**config.mk**
```make
export PLATFORM = asap7
export DESIGN_NAME = serial_adder
export DESIGN_NICKNAME = d
export VERILOG_FILES = /design/src/rtl/serial_adder_pkg.sv /design/src/rtl/serial_adder_digit_adder.sv /design/src/rtl/serial_adder.sv
export SDC_FILE = /design/constraint.sdc
export NUM_CORES = 1
export LEC_CHECK = 0
export BUFFER_PORTS_ARGS = -buffer_cell BUFx2_ASAP7_75t_R
export CORE_MARGIN = 2
export CORE_UTILIZATION = 50
export CORNER = WC
export CTS_CLUSTER_DIAMETER = 8
export DETAILED_ROUTE_END_ITERATION = 8
export GPL_TIMING_DRIVEN = 0
export HOLD_SLACK_MARGIN = 15.0
export PLACE_DENSITY = 0.73
export SYNTH_ARGS = -nofsm -noshare
export SYNTH_HDL_FRONTEND = slang
export SYNTH_SLANG_ARGS = --single-unit
```
**constraint.sdc**
```tcl
# times in ps, capacitances in fF
create_clock -name clk -period 610 [get_ports clk]
set_input_delay 122 -clock clk [delete_from_list [all_inputs] [get_ports clk]]
set_output_delay 122 -clock clk [all_outputs]
set_load 2 [all_outputs]
```
**src/rtl/serial_adder_pkg.sv**
```systemverilog
// Shared definitions for the serial adder: FSM encoding and digit-counter sizing.
package serial_adder_pkg;

    typedef enum logic [1:0] {
        ST_IDLE = 2'd0,
        ST_RUN  = 2'd1,
        ST_DONE = 2'd2
    } state_t;

    // Counter width for n digits; never narrower than one bit.
    function automatic int cnt_width(input int n);
        return (n <= 1) ? 1 : $clog2(n);
    endfunction

endpackage

```
**src/rtl/serial_adder_digit_adder.sv**
```systemverilog
// Combinational DIGIT-bit ripple chain of full-adder cells.
// Also exposes the carry into the top bit for signed-overflow detection.
module digit_adder #(
    parameter int DIGIT = 1
) (
    input  logic [DIGIT-1:0] x,
    input  logic [DIGIT-1:0] y,
    input  logic             ci,
    output logic [DIGIT-1:0] s,
    output logic             co,
    output logic             c_msb
);

    logic c;

    always_comb begin
        s     = '0;
        c     = ci;
        c_msb = ci;
        for (int i = 0; i < DIGIT; i++) begin
            if (i == DIGIT - 1) begin
                c_msb = c;
            end
            s[i] = x[i] ^ y[i] ^ c;
            c    = (x[i] & y[i]) | (c & (x[i] ^ y[i]));
        end
        co = c;
    end

endmodule

```
**src/rtl/serial_adder.sv**
```systemverilog
// Multi-cycle WIDTH-bit adder, DIGIT bits per clock; SERIAL_ADDER_SUB_EN adds a sub input for a - b.
// Latency: done pulses WIDTH/DIGIT edges after the accepted start edge.
// Backpressure: none; start is ignored while busy, accepted in IDLE or DONE (back-to-back).
module serial_adder
    import serial_adder_pkg::*;
#(
    parameter int WIDTH = 8,
    parameter int DIGIT = 1
) (
    input  logic             clk,
    input  logic             rst,
    input  logic             start,
    input  logic [WIDTH-1:0] a,
    input  logic [WIDTH-1:0] b,
    input  logic             cin,
`ifdef SERIAL_ADDER_SUB_EN
    input  logic             sub,
`endif
    output logic             busy,
    output logic             done,
    output logic [WIDTH-1:0] sum,
    output logic             cout,
    output logic             overflow
);

    localparam int N  = WIDTH / DIGIT;
    localparam int CW = cnt_width(N);

    state_t           state_q, state_d;
    logic [WIDTH-1:0] a_sh_q, a_sh_d;
    logic [WIDTH-1:0] b_sh_q, b_sh_d;
    logic             carry_q, carry_d;
    logic [CW-1:0]    cnt_q, cnt_d;
    logic [WIDTH-1:0] sum_q, sum_d;
    logic             cout_q, cout_d;
    logic             ovf_q, ovf_d;

    logic [WIDTH-1:0] b_load;
    logic             cin_load;

`ifdef SERIAL_ADDER_SUB_EN
    // Two's-complement subtraction: invert b and inject a carry of one.
    assign b_load   = sub ? ~b : b;
    assign cin_load = sub | cin;
`else
    assign b_load   = b;
    assign cin_load = cin;
`endif

    logic [DIGIT-1:0]       dig_s;
    logic                   dig_co;
    logic                   dig_cmsb;
    logic [WIDTH+DIGIT-1:0] sum_shift;

    digit_adder #(
        .DIGIT (DIGIT)
    ) u_digit_adder (
        .x     (a_sh_q[DIGIT-1:0]),
        .y     (b_sh_q[DIGIT-1:0]),
        .ci    (carry_q),
        .s     (dig_s),
        .co    (dig_co),
        .c_msb (dig_cmsb)
    );

    // New digit enters at the MSB end; after N digits the LSB digit has reached bit 0.
    assign sum_shift = {dig_s, sum_q};

    always_comb begin
        state_d = state_q;
        a_sh_d  = a_sh_q;
        b_sh_d  = b_sh_q;
        carry_d = carry_q;
        cnt_d   = cnt_q;
        sum_d   = sum_q;
        cout_d  = cout_q;
        ovf_d   = ovf_q;

        case (state_q)
            ST_IDLE, ST_DONE: begin
                if (start) begin
                    a_sh_d  = a;
                    b_sh_d  = b_load;
                    carry_d = cin_load;
                    cnt_d   = '0;
                    state_d = ST_RUN;
                end else begin
                    state_d = ST_IDLE;
                end
            end
            ST_RUN: begin
                sum_d   = sum_shift[WIDTH+DIGIT-1:DIGIT];
                a_sh_d  = a_sh_q >> DIGIT;
                b_sh_d  = b_sh_q >> DIGIT;
                carry_d = dig_co;
                cnt_d   = cnt_q + CW'(1);
                if (cnt_q == CW'(N - 1)) begin
                    cout_d  = dig_co;
                    ovf_d   = dig_cmsb ^ dig_co;
                    state_d = ST_DONE;
                end
            end
            default: begin
                state_d = ST_IDLE;
            end
        endcase
    end

    always_ff @(posedge clk or posedge rst) begin
        if (rst) begin
            state_q <= ST_IDLE;
            a_sh_q  <= '0;
            b_sh_q  <= '0;
            carry_q <= 1'b0;
            cnt_q   <= '0;
            sum_q   <= '0;
            cout_q  <= 1'b0;
            ovf_q   <= 1'b0;
        end else begin
            state_q <= state_d;
            a_sh_q  <= a_sh_d;
            b_sh_q  <= b_sh_d;
            carry_q <= carry_d;
            cnt_q   <= cnt_d;
            sum_q   <= sum_d;
            cout_q  <= cout_d;
            ovf_q   <= ovf_d;
        end
    end

    assign busy     = (state_q == ST_RUN);
    assign done     = (state_q == ST_DONE);
    assign sum      = sum_q;
    assign cout     = cout_q;
    assign overflow = ovf_q;

endmodule
```
### Word level (Yosys, flattened, before mapping)

Cells that the tools add are included.

* shifts and indexed selects: 0
* add/sub/neg operators: 1
* reduce and logical (&&, ||, !) cells: 5
* equal/unequal tests: 5
* $mul: 0
* $lt $le $gt $ge: 0
* muxes and demuxes: 11
* div/mod/pow operators: 0
* bitwise gates (word level): 6

Operators by type and width (number)
* one-hot mux 8 bit (2 select lines): 2
* two-way mux 8 bit: 2
* one-hot mux 3 bit (2 select lines): 1
* one-hot mux 2 bit (2 select lines): 1
* AND reduction 2 bit: 2
* adder 3 x 1 -> 3 bit (second input constant): 1
* == test 3 bit (second input constant): 1
* two-way mux 3 bit: 1
* XOR 1 bit: 3
* bitwise AND 1 bit: 2
* == test 2 x 1 -> 1 bit (second input constant): 1
* == test 2 bit (second input constant): 1
* zero test 2 bit: 1
* two-way mux 1 bit: 2
* two-way mux 2 bit: 1
* != test 2 x 1 -> 1 bit (second input constant): 1
* != test 2 bit (second input constant): 1
* one-hot mux 1 bit (2 select lines): 1
* nonzero test 2 bit: 1
* OR reduction 2 bit: 1
* OR 1 bit: 1

* input port bits: 20
* memories kept: 0
* bits in writable memories: 0
* bits in read-only memories: 0
* bits in registers: 32
* latch bits: 0

### Longest topological paths before layout

* depth after elaboration: 4
* mapped depth: 6

### Hierarchy

From an unflattened synthesis, not the netlist that was laid out.

* cell total of the unflattened synthesis: 154
* area, all modules: 23.605 um2

Modules (own cells, without submodules)
* serial_adder: area an instance 23.182 um2, times used 1, seq. area each 12.131 um2, cells an instance 150
* digit_adder: area an instance 0.423 um2, times used 1, seq. area each 0.000 um2, cells an instance 4

### Worst setup path after synthesis

OpenSTA, ideal clock, no wires.

* path kind: reg2out
* start point: register state_q[0]
* end point: output port done
* arrival time: 254.7 ps
* cell stages (with the launch flop): 4
* setup slack: 233.3 ps
* path buffers: 2
* cell sequence: DFFASRHQNx1 BUFx3 BUFx2 AND2x2

* cells in the longest elaborated chain, start to end: 1

Ends and longest elaborated chain
* start: declaration: RTL line serial_adder.sv:29 `state_t state_q, state_d;`
* start signal: assignment: RTL line serial_adder.sv:120 `state_q <= state_d;`
* == test 2 bit: RTL line serial_adder.sv:132 `assign done = (state_q == ST_DONE);`
* end: declaration: RTL line serial_adder.sv:20 `output logic done,`

Every way passes these cells.

### Worst setup path after layout

Same ends and word-level chain as after synthesis.

==> flow_summary.ini <==
[status]
status = completed

[synth]
synth_comb_area_leader = compound AO/OA/AOI/OAI gates
synth_compound_area_frac = 0.201
synthCells = 150
yosysTopAreaCellShare = 0.522
yosysWarningCount = 1
synthXorXnorAreaFrac = 0.00690
netlist_top_cells_area = DFFASRHQNx1 52%, AND3x1 6.4%, INVx1 6.0%
syn_area_sq_um = 23.3
ys.flop_type = DFFASRHQNx1
yosysTopAreaCell = DFFASRHQNx1
yosysSeqAreaShare = 0.522
async_flop_share = 1.00
synth_cell_types = 28
synthTopCellsByCount = 32 x DFFASRHQNx1, 32 x INVx1, 17 x AND3x1
yosys.area_share.simple = 0.132
ys_ff_latch = 32
synth_fa_ha_area_frac = 0.00878
syn_area_per_cell_sq_um = 0.155

[cts]
cts_hold_buf = 0
clock_path_buffers = 2
cts_buffers = 5
cts_root_buf = BUFx2
tritoncts = built
cts.sinks = 32
postCtsSetupBuffers = 0
htreeDepth = 2
clk_latency_ps = 75
clk_pin_slew_ps = 45
cts-resized-gates = 0

[global_routing]
grt_max_degree = 18
grt_pass1_wl_um = 735
overflow = 0
grt_pass1_vias = 1514
grt_usage = 0.0508

[timing]
fin_skew_ps = 7.25
hold_slack_ps = 63.4
period_share = 0.834
min_period_ps = 509
rsz0062_at_grt = no
finalMaxSlewViolations = 0
setup_viol = 0
maxSlewHeadroom = 0.633
worst_pin_slew_ps = 117
finalHoldViolCount = 0
max_freq_mhz = 1970
setup_tns_ps = 0

[floorplanning]
die_area_sq_um = 117
num_rows = 24
die_h_um = 10.8
num_io_pins = 32
die_x_um = 10.8
coreArea_sq_um = 43.7
initial_core_util = 0.532

[cells_and_area]
drive_above_1_share = 0.359
areaGrowthSynthToFinish_pct = 25.1
fin_nets = 240
design_area_sq_um = 29.1
multi_input_area_sq_um = 8.09
fillCellCount = 254
final-seq-area_sq_um = 12.1
fin_cells = 268
n_antenna_cell = 0
final_util = 0.665

[power]
cellLeakagePower_nw = 252
power_per_cell_area_nw_per_um2 = 8650
vdd_drop_max_v = 0.00194

[placement]
dpl.hpwl_um = 351
dp_cells = 260
dpl_cell_area_sq_um = 28.4
gp_congestion = 0.514
io_buffers = 30

[flow_run]
max_cap_violations = 0

[setup_path]
worstSetupPathType = reg2out
r2r-start = state_q[0]$_DFFE_PP0P_
cp_max_fo = 10
worst_ep_arrival_time_ps = 387
rrSetupSlack_ps = 261
startpoint_type = flop
critical_path.endpoint_type = output pin
worst_r2r_path_depth = 4
r2r_end = cnt_q[2]$_DFFE_PP0P_
worstPathRequired_ps = 488

[drt]
drtIter0Drc = 47
wl_per_cell_um = 1.70
drc = 0
finalWirelength_um = 456
viasPerCell = 6.16
dr.pass1.iters = 4
dr_total_vias = 1652
antenna_left = 0

[hold_path]
min_path_type = in2async
## sequential cells by signal, summed over array words and instances (netlist names)
| name | count |
|---|---|
| a_sh_q | 8 |
| b_sh_q | 8 |
| carry_q | 1 |
| cnt_q | 3 |
| cout | 1 |
| overflow | 1 |
| state_q | 2 |
| sum | 8 |
## cells in the final DEF (no fill, tap or decap), drive strengths merged
master and count:
AO21 2, NOR3 1, OA31 1, AO221 15, AND4 2, NAND2 2
AND3 17, OR4 1, BUF 52, AND2 1, AOI21 3, TIEHI 32
AO32 2, OR5 1, INV 35, OAI21 2, FA 1, XNOR2 1
OR3 7, OA21 9, DFFASRHQN 32, AO31 1
## metal layers
metal	up-vias	GRT usage	wire length (um)
M7	-	0	0
M6	0	0	0
M5	0	0.0273	33
M4	24	0.0226	44
M3	109	0.0936	212
M2	910	0.106	165
M1	609	-	-
## stage by stage
stage          setup slack (ps)  power, W
3_5_place_dp                189  0.000225
4_1_cts                    98.4  0.000253
6_report                    101  0.000252
2_1_floorplan               233  0.000201
3_3_place_gp                191  0.000222
5_1_grt                    85.0  0.000262
## where the power goes
group / switching (W) / total, W / internal (W)
Clock: 0.0000156 / 0.0000289 / 0.0000133
Sequential: 0.0000119 / 0.0000927 / 0.0000808
Combinational: 0.0000636 / 0.000130 / 0.0000665
## final cells by class
type | count | share of cell area
inverter | 35 | 0.0551
clock buffer | 8 | 0.0235
tie | 32 | 0.0481
multi-input combinational | 69 | 0.278
sequential | 32 | 0.417
timing repair buffer | 31 | 0.0822
tap | 48 | 0.0481
buffer | 13 | 0.0481
## cells by family after synthesis
kind of cell	after synthesis
compound gates	35
xor+xnor	1
fa+ha+maj	1
buf+inv	48
flops	32
other cells	1
simple gates	32
## worst max-delay path: stages (launching register included)
cell	delay (ps)
DFFASRHQNx1	130
BUFx3	59
BUFx2	52
AND2x2	38
BUFx2	32
## worst max-delay path by stage
stage / from / end / slack [ps] / cells past startpoint
4_1_cts: state_q[0]$_DFFE_PP0P_ / done / 98 / 4
3_5_place_dp: state_q[0]$_DFFE_PP0P_ / done / 189 / 4
2_1_floorplan: state_q[0]$_DFFE_PP0P_ / done / 233 / 3
5_1_grt: state_q[0]$_DFFE_PP0P_ / done / 85 / 4
6_report: state_q[0]$_DFFE_PP0P_ / done / 101 / 4
3_3_place_gp: state_q[0]$_DFFE_PP0P_ / done / 191 / 4
No activity file was read; power rests on OpenSTA's default activity.
